File: src/rtl/mlp_seq_pkg.sv
// Shared types and constants for the MLP load sequencer.
//   state_t          : sequencer FSM states
//   *_W              : index / counter widths
//   ACC_TYPE_*       : encoding of acc_load_type_o
package mlp_seq_pkg;

    localparam int DATA_W       = 32;
    localparam int NUM_LAYERS   = 8;
    localparam int ROWS         = 16;
    localparam int BEATS        = 8;
    localparam int DRAIN_CYCLES = 4;
    localparam int RESULT_WORDS = 128;
    localparam int TIMEOUT      = 1024;

    localparam int LAYER_W   = 3;
    localparam int ROW_W     = 4;
    localparam int BEAT_W    = 3;
    localparam int DRAIN_W   = $clog2(DRAIN_CYCLES + 1);
    localparam int RES_CNT_W = 8;
    localparam int TMO_W     = $clog2(TIMEOUT + 1);

    localparam logic ACC_TYPE_INPUT  = 1'b1;
    localparam logic ACC_TYPE_WEIGHT = 1'b0;

    typedef enum logic [2:0] {
        IDLE    = 3'd0,
        LOAD_IN = 3'd1,
        LOAD_W  = 3'd2,
        DRAIN   = 3'd3,
        READ    = 3'd4,
        DONE    = 3'd5
    } state_t;

endpackage

File: src/rtl/mlp_load_sequencer_if.sv
// Bundles the three data paths around the sequencer:
//   source stream  : in_valid_i / in_data_i / in_ready_o
//   accelerator    : acc_load_* / acc_*_number_o (to MLP_acc_top),
//                    acc_result_valid_i / acc_result_payload_i (from it)
//   result stream  : res_valid_o / res_data_o / res_last_o
// master: the sequencer side.  slave: source, accelerator and result sink.
interface mlp_load_sequencer_if;
    import mlp_seq_pkg::*;

    logic                in_valid_i;
    logic [DATA_W-1:0]   in_data_i;
    logic                in_ready_o;

    logic                acc_load_en_o;
    logic [DATA_W-1:0]   acc_load_payload_o;
    logic                acc_load_type_o;
    logic [ROW_W-1:0]    acc_input_load_number_o;
    logic [LAYER_W-1:0]  acc_layer_number_o;
    logic [BEAT_W-1:0]   acc_weight_number_o;

    logic                acc_result_valid_i;
    logic [DATA_W-1:0]   acc_result_payload_i;

    logic                res_valid_o;
    logic [DATA_W-1:0]   res_data_o;
    logic                res_last_o;

    modport master (
        input  in_valid_i, in_data_i, acc_result_valid_i, acc_result_payload_i,
        output in_ready_o,
        output acc_load_en_o, acc_load_payload_o, acc_load_type_o,
        output acc_input_load_number_o, acc_layer_number_o, acc_weight_number_o,
        output res_valid_o, res_data_o, res_last_o
    );

    modport slave (
        output in_valid_i, in_data_i, acc_result_valid_i, acc_result_payload_i,
        input  in_ready_o,
        input  acc_load_en_o, acc_load_payload_o, acc_load_type_o,
        input  acc_input_load_number_o, acc_layer_number_o, acc_weight_number_o,
        input  res_valid_o, res_data_o, res_last_o
    );

endinterface

File: src/rtl/mlp_seq_index_cnt.sv
// Nested beat / row / layer counter for the load sequence.
// Layer 0 rows are loaded twice (input pass then weight pass); the
// input_phase flag tracks which pass the current row is in.
//   clk, rst       : clock, synchronous active-high reset
//   clear          : start of run (indices 0, input pass)
//   advance        : one word transferred
//   beat/row/layer : current indices
//   input_phase    : current word belongs to a layer-0 input pass
//   row_end        : current word is the last beat of its pass
//   next_is_input  : finishing this pass starts a new layer-0 input pass
//   last_word      : current word is the final word of the run
module mlp_seq_index_cnt
    import mlp_seq_pkg::*;
(
    input  logic               clk,
    input  logic               rst,
    input  logic               clear,
    input  logic               advance,
    output logic [BEAT_W-1:0]  beat,
    output logic [ROW_W-1:0]   row,
    output logic [LAYER_W-1:0] layer,
    output logic               input_phase,
    output logic               row_end,
    output logic               next_is_input,
    output logic               last_word
);

    localparam logic [BEAT_W-1:0]  BEAT_MAX  = BEAT_W'(BEATS - 1);
    localparam logic [ROW_W-1:0]   ROW_MAX   = ROW_W'(ROWS - 1);
    localparam logic [LAYER_W-1:0] LAYER_MAX = LAYER_W'(NUM_LAYERS - 1);

    assign row_end       = (beat == BEAT_MAX);
    assign next_is_input = row_end && !input_phase && (layer == '0) && (row != ROW_MAX);
    assign last_word     = row_end && !input_phase && (row == ROW_MAX) && (layer == LAYER_MAX);

    // NOTE: state registers use non-blocking assignments so every flop
    // samples the pre-edge values of its neighbours, matching hardware.
    always_ff @(posedge clk) begin
        if (rst) begin
            beat        <= '0;
            row         <= '0;
            layer       <= '0;
            input_phase <= 1'b0;
        end else if (clear) begin
            beat        <= '0;
            row         <= '0;
            layer       <= '0;
            input_phase <= 1'b1;
        end else if (advance) begin
            if (!row_end) begin
                beat <= beat + 1'b1;
            end else begin
                beat <= '0;
                if (input_phase) begin
                    // Input pass done: the weight pass reuses the same row.
                    input_phase <= 1'b0;
                end else if (row != ROW_MAX) begin
                    row         <= row + 1'b1;
                    input_phase <= (layer == '0);
                end else begin
                    row <= '0;
                    if (layer != LAYER_MAX) begin
                        layer <= layer + 1'b1;
                    end
                end
            end
        end
    end

endmodule

File: src/rtl/mlp_load_sequencer.sv
// Converts a flat 32-bit word stream into the MLP accelerator load
// sequence, waits for the pipeline to drain, then forwards the result
// words to an output stream.
//   clk, rst  : clock, synchronous active-high reset
//   start_i   : begins a run when idle
//   busy_o    : run in progress
//   done_o    : one-cycle pulse at successful completion
//   err_o     : sticky error (timeout or unexpected result word)
//   bus       : source stream, accelerator load/result, result stream
module mlp_load_sequencer
    import mlp_seq_pkg::*;
(
    input  logic                 clk,
    input  logic                 rst,
    input  logic                 start_i,
    output logic                 busy_o,
    output logic                 done_o,
    output logic                 err_o,
    mlp_load_sequencer_if.master bus
);

    state_t state_q, state_d;

    logic [BEAT_W-1:0]  beat;
    logic [ROW_W-1:0]   row;
    logic [LAYER_W-1:0] layer;
    logic               input_phase;
    logic               row_end;
    logic               next_is_input;
    logic               last_word;

    logic in_ready;
    logic xfer;
    logic start_ok;
    logic spurious;
    logic res_take;
    logic res_final;
    logic timeout_hit;
    logic drain_end;

    logic [DRAIN_W-1:0]   drain_q;
    logic [RES_CNT_W-1:0] res_cnt_q;
    logic [TMO_W-1:0]     tmo_q;
    logic                 err_q;

    logic                acc_en_q;
    logic [DATA_W-1:0]   acc_payload_q;
    logic                acc_type_q;
    logic [ROW_W-1:0]    acc_row_q;
    logic [LAYER_W-1:0]  acc_layer_q;
    logic [BEAT_W-1:0]   acc_wnum_q;

    logic                res_valid_q;
    logic [DATA_W-1:0]   res_data_q;
    logic                res_last_q;

    mlp_seq_index_cnt u_index_cnt (
        .clk           (clk),
        .rst           (rst),
        .clear         (start_ok),
        .advance       (xfer),
        .beat          (beat),
        .row           (row),
        .layer         (layer),
        .input_phase   (input_phase),
        .row_end       (row_end),
        .next_is_input (next_is_input),
        .last_word     (last_word)
    );

    assign in_ready    = (state_q == LOAD_IN) || (state_q == LOAD_W);
    assign xfer        = bus.in_valid_i && in_ready;
    assign start_ok    = (state_q == IDLE) && start_i;
    assign spurious    = bus.acc_result_valid_i &&
                         (state_q inside {IDLE, LOAD_IN, LOAD_W, DRAIN});
    assign res_take    = (state_q == READ) && bus.acc_result_valid_i;
    assign res_final   = res_take && (res_cnt_q == RES_CNT_W'(RESULT_WORDS - 1));
    assign timeout_hit = (state_q == READ) && !bus.acc_result_valid_i &&
                         (tmo_q == TMO_W'(TIMEOUT - 1));
    assign drain_end   = (state_q == DRAIN) && (drain_q == DRAIN_W'(DRAIN_CYCLES - 1));

    always_ff @(posedge clk) begin
        if (rst) begin
            state_q <= IDLE;
        end else begin
            state_q <= state_d;
        end
    end

    // NOTE: state_d is given its default before the case so every path
    // assigns it and no latch is inferred.
    always_comb begin
        state_d = state_q;
        unique case (state_q)
            IDLE:    if (start_i) state_d = LOAD_IN;
            LOAD_IN: if (xfer && row_end) state_d = LOAD_W;
            LOAD_W: begin
                if (xfer && row_end) begin
                    if (last_word) begin
                        state_d = DRAIN;
                    end else if (next_is_input) begin
                        state_d = LOAD_IN;
                    end
                end
            end
            DRAIN:   if (drain_end) state_d = READ;
            READ: begin
                if (res_final) begin
                    state_d = DONE;
                end else if (timeout_hit) begin
                    state_d = IDLE;
                end
            end
            DONE:    state_d = IDLE;
            default: state_d = IDLE;
        endcase
    end

    always_ff @(posedge clk) begin
        // NOTE: the payload and data registers are reset as well because
        // every output must read zero straight after reset.
        if (rst) begin
            acc_en_q      <= 1'b0;
            acc_payload_q <= '0;
            acc_type_q    <= 1'b0;
            acc_row_q     <= '0;
            acc_layer_q   <= '0;
            acc_wnum_q    <= '0;
            res_valid_q   <= 1'b0;
            res_data_q    <= '0;
            res_last_q    <= 1'b0;
            drain_q       <= '0;
            res_cnt_q     <= '0;
            tmo_q         <= '0;
            err_q         <= 1'b0;
        end else begin
            // Load path: one registered stage; indices hold on bubbles.
            acc_en_q <= xfer;
            if (xfer) begin
                acc_payload_q <= bus.in_data_i;
                acc_type_q    <= input_phase ? ACC_TYPE_INPUT : ACC_TYPE_WEIGHT;
                acc_row_q     <= row;
                acc_layer_q   <= layer;
                acc_wnum_q    <= input_phase ? '0 : beat;
            end

            res_valid_q <= res_take;
            res_last_q  <= res_final;
            if (res_take) begin
                res_data_q <= bus.acc_result_payload_i;
            end

            if (start_ok) begin
                err_q     <= 1'b0;
                drain_q   <= '0;
                res_cnt_q <= '0;
                tmo_q     <= '0;
            end

            if (state_q == DRAIN) begin
                drain_q <= drain_end ? '0 : drain_q + 1'b1;
                tmo_q   <= '0;
            end

            if (state_q == READ) begin
                if (res_take) begin
                    res_cnt_q <= res_cnt_q + 1'b1;
                    tmo_q     <= '0;
                end else if (tmo_q != TMO_W'(TIMEOUT)) begin
                    tmo_q <= tmo_q + 1'b1;
                end
            end

            // Placed after the start clear so an error in the start cycle wins.
            if (spurious || timeout_hit) begin
                err_q <= 1'b1;
            end
        end
    end

    assign busy_o = state_q inside {LOAD_IN, LOAD_W, DRAIN, READ};
    assign done_o = (state_q == DONE);
    assign err_o  = err_q;

    assign bus.in_ready_o              = in_ready;
    assign bus.acc_load_en_o           = acc_en_q;
    assign bus.acc_load_payload_o      = acc_payload_q;
    assign bus.acc_load_type_o         = acc_type_q;
    assign bus.acc_input_load_number_o = acc_row_q;
    assign bus.acc_layer_number_o      = acc_layer_q;
    assign bus.acc_weight_number_o     = acc_wnum_q;
    assign bus.res_valid_o             = res_valid_q;
    assign bus.res_data_o              = res_data_q;
    assign bus.res_last_o              = res_last_q;

endmodule

File: src/flat_wrapper.sv
// flat-port wrapper written by rule: the top's interface ports become plain ports
module mlp_load_sequencer_flat import mlp_seq_pkg::*;
  (clk, rst, start_i, busy_o, done_o, err_o, bus_in_valid_i, bus_in_data_i, bus_acc_result_valid_i, bus_acc_result_payload_i, bus_in_ready_o, bus_acc_load_en_o, bus_acc_load_payload_o, bus_acc_load_type_o, bus_acc_input_load_number_o, bus_acc_layer_number_o, bus_acc_weight_number_o, bus_res_valid_o, bus_res_data_o, bus_res_last_o);
  mlp_load_sequencer_if bus_i ();
  input  logic clk;
  input  logic rst;
  input  logic start_i;
  output logic busy_o;
  output logic done_o;
  output logic err_o;
  input wire logic [$bits(bus_i.in_valid_i)-1:0] bus_in_valid_i;
  input wire logic [$bits(bus_i.in_data_i)-1:0] bus_in_data_i;
  input wire logic [$bits(bus_i.acc_result_valid_i)-1:0] bus_acc_result_valid_i;
  input wire logic [$bits(bus_i.acc_result_payload_i)-1:0] bus_acc_result_payload_i;
  output wire logic [$bits(bus_i.in_ready_o)-1:0] bus_in_ready_o;
  output wire logic [$bits(bus_i.acc_load_en_o)-1:0] bus_acc_load_en_o;
  output wire logic [$bits(bus_i.acc_load_payload_o)-1:0] bus_acc_load_payload_o;
  output wire logic [$bits(bus_i.acc_load_type_o)-1:0] bus_acc_load_type_o;
  output wire logic [$bits(bus_i.acc_input_load_number_o)-1:0] bus_acc_input_load_number_o;
  output wire logic [$bits(bus_i.acc_layer_number_o)-1:0] bus_acc_layer_number_o;
  output wire logic [$bits(bus_i.acc_weight_number_o)-1:0] bus_acc_weight_number_o;
  output wire logic [$bits(bus_i.res_valid_o)-1:0] bus_res_valid_o;
  output wire logic [$bits(bus_i.res_data_o)-1:0] bus_res_data_o;
  output wire logic [$bits(bus_i.res_last_o)-1:0] bus_res_last_o;
  assign bus_i.in_valid_i = bus_in_valid_i;
  assign bus_i.in_data_i = bus_in_data_i;
  assign bus_i.acc_result_valid_i = bus_acc_result_valid_i;
  assign bus_i.acc_result_payload_i = bus_acc_result_payload_i;
  assign bus_in_ready_o = bus_i.in_ready_o;
  assign bus_acc_load_en_o = bus_i.acc_load_en_o;
  assign bus_acc_load_payload_o = bus_i.acc_load_payload_o;
  assign bus_acc_load_type_o = bus_i.acc_load_type_o;
  assign bus_acc_input_load_number_o = bus_i.acc_input_load_number_o;
  assign bus_acc_layer_number_o = bus_i.acc_layer_number_o;
  assign bus_acc_weight_number_o = bus_i.acc_weight_number_o;
  assign bus_res_valid_o = bus_i.res_valid_o;
  assign bus_res_data_o = bus_i.res_data_o;
  assign bus_res_last_o = bus_i.res_last_o;
  mlp_load_sequencer u_core (.clk(clk), .rst(rst), .start_i(start_i), .busy_o(busy_o), .done_o(done_o), .err_o(err_o), .bus(bus_i));
endmodule
File: config.mk
export PLATFORM = asap7
export DESIGN_NAME = mlp_load_sequencer_flat
export DESIGN_NICKNAME = d
export VERILOG_FILES = /design/src/rtl/mlp_seq_pkg.sv /design/src/rtl/mlp_load_sequencer_if.sv /design/src/rtl/mlp_seq_index_cnt.sv /design/src/rtl/mlp_load_sequencer.sv /design/src/flat_wrapper.sv
export SDC_FILE = /design/constraint.sdc
export NUM_CORES = 1
export LEC_CHECK = 0
export BUFFER_PORTS_ARGS = -buffer_cell BUFx4_ASAP7_75t_R
export CORE_MARGIN = 1.5
export CORE_UTILIZATION = 40
export CORNER = WC
export DETAILED_ROUTE_END_ITERATION = 7
export HOLD_SLACK_MARGIN = 15.0
export PLACE_DENSITY = 0.63
export SYNTH_ARGS = -nofsm -noshare
export SYNTH_HDL_FRONTEND = slang
export SYNTH_HIERARCHICAL = 1
export SYNTH_MINIMUM_KEEP_SIZE = 0
export SYNTH_SLANG_ARGS = --single-unit
File: constraint.sdc
# times in ps, capacitances in fF
create_clock -name clk -period 1310 [get_ports clk]
set_input_delay 196.5 -clock clk [delete_from_list [all_inputs] [get_ports clk]]
set_output_delay 196.5 -clock clk [all_outputs]
set_load 0.5 [all_outputs]
==> flow_summary_export.csv, run 1 <==
group,metric,value,unit
route,drc,0,
synthesis,avgSynthCellArea,0.120,um2
sta,rsz0062_at_grt,"no",
synthesis,synth_comb_area_leader,"simple AND/OR/NAND/NOR gates",
critical_path,path_buf_inv,2,
synthesis,synth.most_common_cell,"DFFHQNx1",
finish,multi_input_area,33.0,um2
sta,skew,7.57,ps
floorplanning,row_count,52,
power,p_leak,1.47,uW
sta,timing.fmax,1430,MHz
global_route,grt_pass1_vias,5278,
clock_tree,htree_levels,4,
critical_path,crit_type,"reg2reg",
power,power_density,3080,nW/um2
critical_path,r2r_end,"u_core/u_index_cnt/layer[1]",
clock_tree,clockBufferDepth,2,
finish,antennaDiodeCount,0,
synthesis,yosysTopAreaCellShare,41.8,%
synthesis,synth.largest_area_cell,"DFFHQNx1",
placed_design,place_area,90.2,um2
synthesis,netlist_area,80.2,um2
placed_design,gp_congestion,0.516,
worst_hold_path,holdPathStages,2,
synthesis,ys_warn_count,34,
clock_tree,ctsHoldBuffers,0,
route,routedWlPerCell,1.97,um
route,postRouteAntennaNets,0,
floorplanning,core,199,um2
synthesis,syn_inst,669,
critical_path,r2r_slack,609,ps
synthesis,synth-compound-area-share,19.5,%
synthesis,synth_xor_area_share,0.600,%
clock_tree,cts_buffers,17,
critical_path,worstPathCellList,"XOR2x2 > AND2x2 > NAND2x2 > INVx2 > INVx1 > OR4x1 > OR5x1 > OA211x2",
synthesis,yosys-top-cells-area,"DFFHQNx1 42%, OA211x2 12%, BUFx2 9.9%, OR2x2 8.4%, INVx1 6.2%",
critical_path,required,1419,ps
critical_path,cp-end-kind,"flop",
synthesis,async_flop_share,0,%
finish,area_growth,19.6,%
synthesis,synth_fa_ha_area_share,0,%
global_route,grt_pass1_wl,2620,um
sta,min_period,701,ps
synthesis,synthTopCellsByCount,"115 x DFFHQNx1, 113 x INVx1, 109 x BUFx2",
floorplanning,ios,151,
sta,relSlewSlack,21.4,%
synthesis,synthFlopType,"DFFHQNx1",
route,vias_per_cell,6.52,
finish,layoutNonFillerInstCount,841,
clock_tree,clk_latency,120,ps
placed_design,numPlacedInstances,810,
run,maxCapViolCount,0,
route,wl_m4,112,um
placed_design,dp_hpwl,1200,um
sta,worstMarginPinSlew,252,ps
route,drt-initial-drc-count,154,
critical_path,cp.depth,8,
sta,setup_viol,0,
synthesis,yosysSeqAreaShare,41.8,%
placed_design,io_buffers,150,
worst_hold_path,hold_path_class,"reg2reg",
global_route,overflow,0,
sta,post-route-period-util,53.5,%
finish,nets,794,
critical_path,path_delay_family,"simple AND/OR/NAND/NOR gates",
clock_tree,cts_root_buf,"BUFx4",
floorplanning,die-area,295,um2
critical_path,rr_worst_depth,8,
clock_tree,cts_num_sinks,115,
sta,slew_violations,0,
critical_path,critPathArrivalTime,809,ps
sta,finalSetupTns,0,ps
critical_path,worstSetupEndpoint,"u_core/u_index_cnt/layer[1]",
synthesis,synth-simple-area-share,21.1,%
clock_tree,cts_tree,"done",
critical_path,setup.worst_path.start_class,"flop",
synthesis,synth_seq_cells,115,
route,vias,5483,
synthesis,syn_nets,738,
synthesis,synthDistinctLibCells,33,
power,irDropWorstVdd,0.000850,V
floorplanning,fp.dieW,17.2,um
global_route,grtUsageTotal,6.81,%
finish,n_fill_cell,995,
finish,drive_above_1_share,50.9,%
outcome,status,"completed",
critical_path,slowest_stage,"DFFHQNx1",
route,drtPass1Iterations,4,
route,dr_wl_m3,773,um
clock_tree,clkTransAtPathRegs,21,ps
sta,hold_viol,0,
floorplanning,start_util,40.4,%
route,drt-m2-wl,680,um
route,wl,1660,um
clock_tree,postCtsSetupRepairBufs,0,
floorplanning,die_h,17.2,um
finish,fin_area,96.0,um2
critical_path,startpoint,"u_core/state_q[1]",
critical_path,critPathMaxStageDelay,122,ps
critical_path,timing.rr.start,"u_core/state_q[1]",
clock_tree,cts_resized,0,
global_route,grt_max_degree,48,
finish,regArea,33.5,um2
critical_path,cp_max_fo,47,
worst min-delay path by stage:
stage | start | end
global route | u_core/drain_q[2] | u_core/drain_q[2]
detailed placement | u_core/drain_q[2] | u_core/drain_q[2]
floorplan | u_core/drain_q[2] | u_core/drain_q[2]
global placement | u_core/drain_q[2] | u_core/drain_q[2]
CTS | u_core/drain_q[2] | u_core/drain_q[2]
finish | u_core/drain_q[2] | u_core/drain_q[2]
placed cells by master, fill, tap and decap left out, drive strengths merged:
cell type	n
XOR2	1
AO31	1
AO222	1
NOR3	2
AND4	5
NAND2	16
AOI21	17
AO32	1
AND3	12
AO221	1
OA211	80
AND2	10
OR5	5
AO21	15
OR4	16
DFFHQN	115
OR3	19
AND5	2
BUF	181
INV	118
OR2	79
OA21	7
NOR2	17
OAI21	14
XNOR2	2
worst register-to-register path: stages, from the launching register on:
cell and delay (ps):
DFFHQNx1 122, XOR2x2 70, AND2x2 40, NAND2x2 19, INVx2 94, INVx1 82, OR4x1 121, OR5x1 85
OA211x2 56
layout make-up:
type | count | share of cell area, %
Sequential cell | 115 | 34.9
Multi-Input combinational cell | 323 | 34.4
Timing Repair Buffer | 153 | 16.2
Clock buffer | 28 | 5.77
Inverter | 115 | 5.29
Tap cell | 104 | 3.16
Clock inverter | 3 | 0.258
flip-flops by register name, summed over array words and instances, names as in the netlist, 4 cells and up:
signal                              flops
u_core/bus.acc_load_payload_o          32
u_core/bus.res_data_o                  32
u_core/tmo_q                           11
u_core/res_cnt_q                        8
u_core/bus.acc_input_load_number_o      4
u_core/u_index_cnt/row                  4
cell families after synthesis:
group / after synthesis
AOI/OAI and AO/OA: 137
DFF: 115
and+or+nand+nor: 183
xor gates and xnor gates: 3
buffers and inverters: 231
power breakdown:
part,leakage (uW),internal (uW),total [uW],switching [uW]
clock,0.118,68.9,102,33.4
combinational,1.05,52.2,85.1,31.9
sequential,0.295,103,108,4.57
metrics by stage:
| stage | hold slack, ps | util (%) | setup slack, ps | total power (uW) |
|---|---|---|---|---|
| global route | 96.1 | 48.3 | 585 | 305 |
| CTS | 91.8 | 48.3 | 609 | 298 |
| finish | 90.5 | 48.3 | 609 | 296 |
| floorplan | 87.3 | - | 756 | 177 |
| detailed placement | 91.3 | 45.4 | 615 | 196 |
| global placement | 90.0 | 45.4 | 625 | 195 |
routing by layer:
metal	GRT usage, %	up-vias
M2	15.1	2888
M3	12.9	269
M1	-	2219
M5	2.70	2
M4	2.61	105
M6	0	0
M7	0	-
No activity file was read; power rests on OpenSTA's default activity.
==> inputs of run 2 (changes only) <==
--- a/config.mk
+++ b/config.mk
@@ -11,7 +11,7 @@
 export CORNER = WC
 export DETAILED_ROUTE_END_ITERATION = 7
 export HOLD_SLACK_MARGIN = 15.0
-export PLACE_DENSITY = 0.63
+export PLACE_DENSITY = 0.65
 export SYNTH_ARGS = -nofsm -noshare
 export SYNTH_HDL_FRONTEND = slang
 export SYNTH_HIERARCHICAL = 1
==> constraint.sdc (replaced) <==
# times in ps, capacitances in fF
create_clock -name clk -period 610 [get_ports clk]
set_input_delay 91.5 -clock clk [delete_from_list [all_inputs] [get_ports clk]]
set_output_delay 91.5 -clock clk [all_outputs]
set_load 0.5 [all_outputs]
==> run 2 against run 1 <==
Effect of this change: final cell count grew 0.48%; first-iteration DRC count shrank 6.5%; worst setup slack lost 510 ps; clock-buffer cell count shrank 3; hold slack lost 57 ps; critical path depth shrank 4; core utilization shrank 0.32 points; critical path type is now reg2out.
==> flow_summary_export.csv, run 2 (synthesized netlist as in run 1, its figures left out) <==
group,metric,value,unit
route,drc,0,
critical_path,cp-end-kind,"output pin",
clock_tree,clockBufferDepth,2,
critical_path,cp.depth,4,
power,p_leak,1.45,uW
critical_path,worstPathCellList,"BUFx2 > NAND2x1 > XNOR2x2 > BUFx4",
critical_path,slowest_stage,"DFFHQNx1",
worst_hold_path,holdPathStages,2,
power,p_seq_share,38.4,%
clock_tree,htree_levels,4,
floorplanning,die_h,17.2,um
route,vias_per_cell,6.46,
placed_design,dp_hpwl,1210,um
sta,timing.fmax,1970,MHz
sta,skew,7.97,ps
critical_path,cp_max_fo,9,
critical_path,critPathMaxStageDelay,84,ps
placed_design,gp_congestion,0.529,
route,drt-initial-drc-count,144,
clock_tree,postCtsSetupRepairBufs,0,
sta,finalSetupTns,0,ps
power,pwr-share-comb,31.1,%
critical_path,path_buf_inv,2,
route,postRouteAntennaNets,0,
critical_path,critPathArrivalTime,415,ps
clock_tree,clk_latency,120,ps
route,drtPass1Iterations,4,
sta,slew_violations,0,
finish,final_common_cell,"BUFx4",
power,p_int,450,uW
power,power.switching,146,uW
worst_hold_path,hold_path_class,"in2reg",
clock_tree,cts_tree,"done",
sta,rsz0062_at_grt,"no",
power,clockPowerShare,30.5,%
clock_tree,cts_root_buf,"BUFx4",
finish,nets,801,
placed_design,dpl_worst_slack,115,ps
clock_tree,cts_resized,0,
critical_path,path_delay_family,"buffers and inverters",
clock_tree,ctsHoldBuffers,0,
finish,layout_common_cells,"151 x BUFx4, 115 x DFFHQNx1, 112 x INVx1",
sta,whs,33.4,ps
sta,fin_ws,103,ps
finish,n_fill_cell,1027,
floorplanning,start_util,40.4,%
critical_path,required,519,ps
finish,area_growth,18.8,%
power,irDropWorstVdd,0.00179,V
route,vias,5461,
sta,relSlewSlack,21.4,%
floorplanning,row_count,52,
run,maxCapViolCount,0,
power,power_density,6270,nW/um2
global_route,grt_pass1_vias,5302,
critical_path,crit_type,"reg2out",
finish,antennaDiodeCount,0,
clock_tree,cts_num_sinks,115,
floorplanning,ios,151,
floorplanning,die-area,295,um2
floorplanning,fp.dieW,17.2,um
placed_design,io_buffers,150,
global_route,grt_max_degree,50,
global_route,grt_pass1_wl,2640,um
critical_path,rr_worst_depth,5,
critical_path,setup.worst_path.start_class,"flop",
sta,min_period,507,ps
clock_tree,cts_buffers,17,
floorplanning,core,199,um2
route,routedWlPerCell,1.94,um
power,p_sw_share,24.4,%
clock_tree,clkTransAtPathRegs,20,ps
outcome,status,"completed",
route,wl,1640,um
sta,worstMarginPinSlew,252,ps
finish,drive_above_1_share,51.1,%
sta,setup_viol,0,
global_route,grtUsageTotal,6.79,%
global_route,overflow,0,
sta,post-route-period-util,83.1,%
sta,hold_viol,0,
## run 2: layout make-up
type	instances	area, um2	area share (%)
Tap cell	104	3.03	3.18
Sequential cell	115	33.5	35.2
Clock buffer	25	4.43	4.65
Multi-Input combinational cell	323	33.0	34.6
Inverter	115	5.07	5.32
Timing Repair Buffer	160	16.0	16.8
Clock inverter	3	0.219	0.229
## run 2: through the flow
stage | total power (uW) | area [um2] | std cells | utilization (%)
after floorplan | 379 | 80.2 | 669 | -
after global placement | 420 | 90.7 | 817 | 45.7
after detailed placement | 422 | 90.7 | 817 | 45.7
after CTS | 603 | 95.4 | 845 | 48.0
after global routing | 618 | 95.4 | 845 | 48.0
final | 598 | 95.4 | 845 | 48.0
## run 2: power by group through the flow
stage	logic, uW	clock network (uW)	registers (uW)
after floorplan	144	0	234
after global placement	185	0	235
after detailed placement	187	0	236
after CTS	188	185	230
after global routing	196	192	231
final	186	182	230
## run 2: path summary, 6_finish.rpt
check | slack (ps) | endpoint | startpoint
setup / recovery | 103 | busy_o | u_core/state_q[0]
hold / removal | 33 | u_core/bus.acc_load_payload_o[10] | bus_in_data_i[10]
setup reg to reg | 112 | u_core/err_o | u_core/tmo_q[0]
hold reg to reg | 91 | u_core/drain_q[2] | u_core/drain_q[2]
## run 2: layer usage
metal,wire [um],GRT usage [%],part of all wire [%],up-vias
M2,667,15.0,41,2838
M5,84,2.74,5.1,2
M6,0,0,0,0
M1,-,-,-,2230
M3,778,13.1,47,289
M7,0,0,0,-
M4,112,2.44,6.8,102
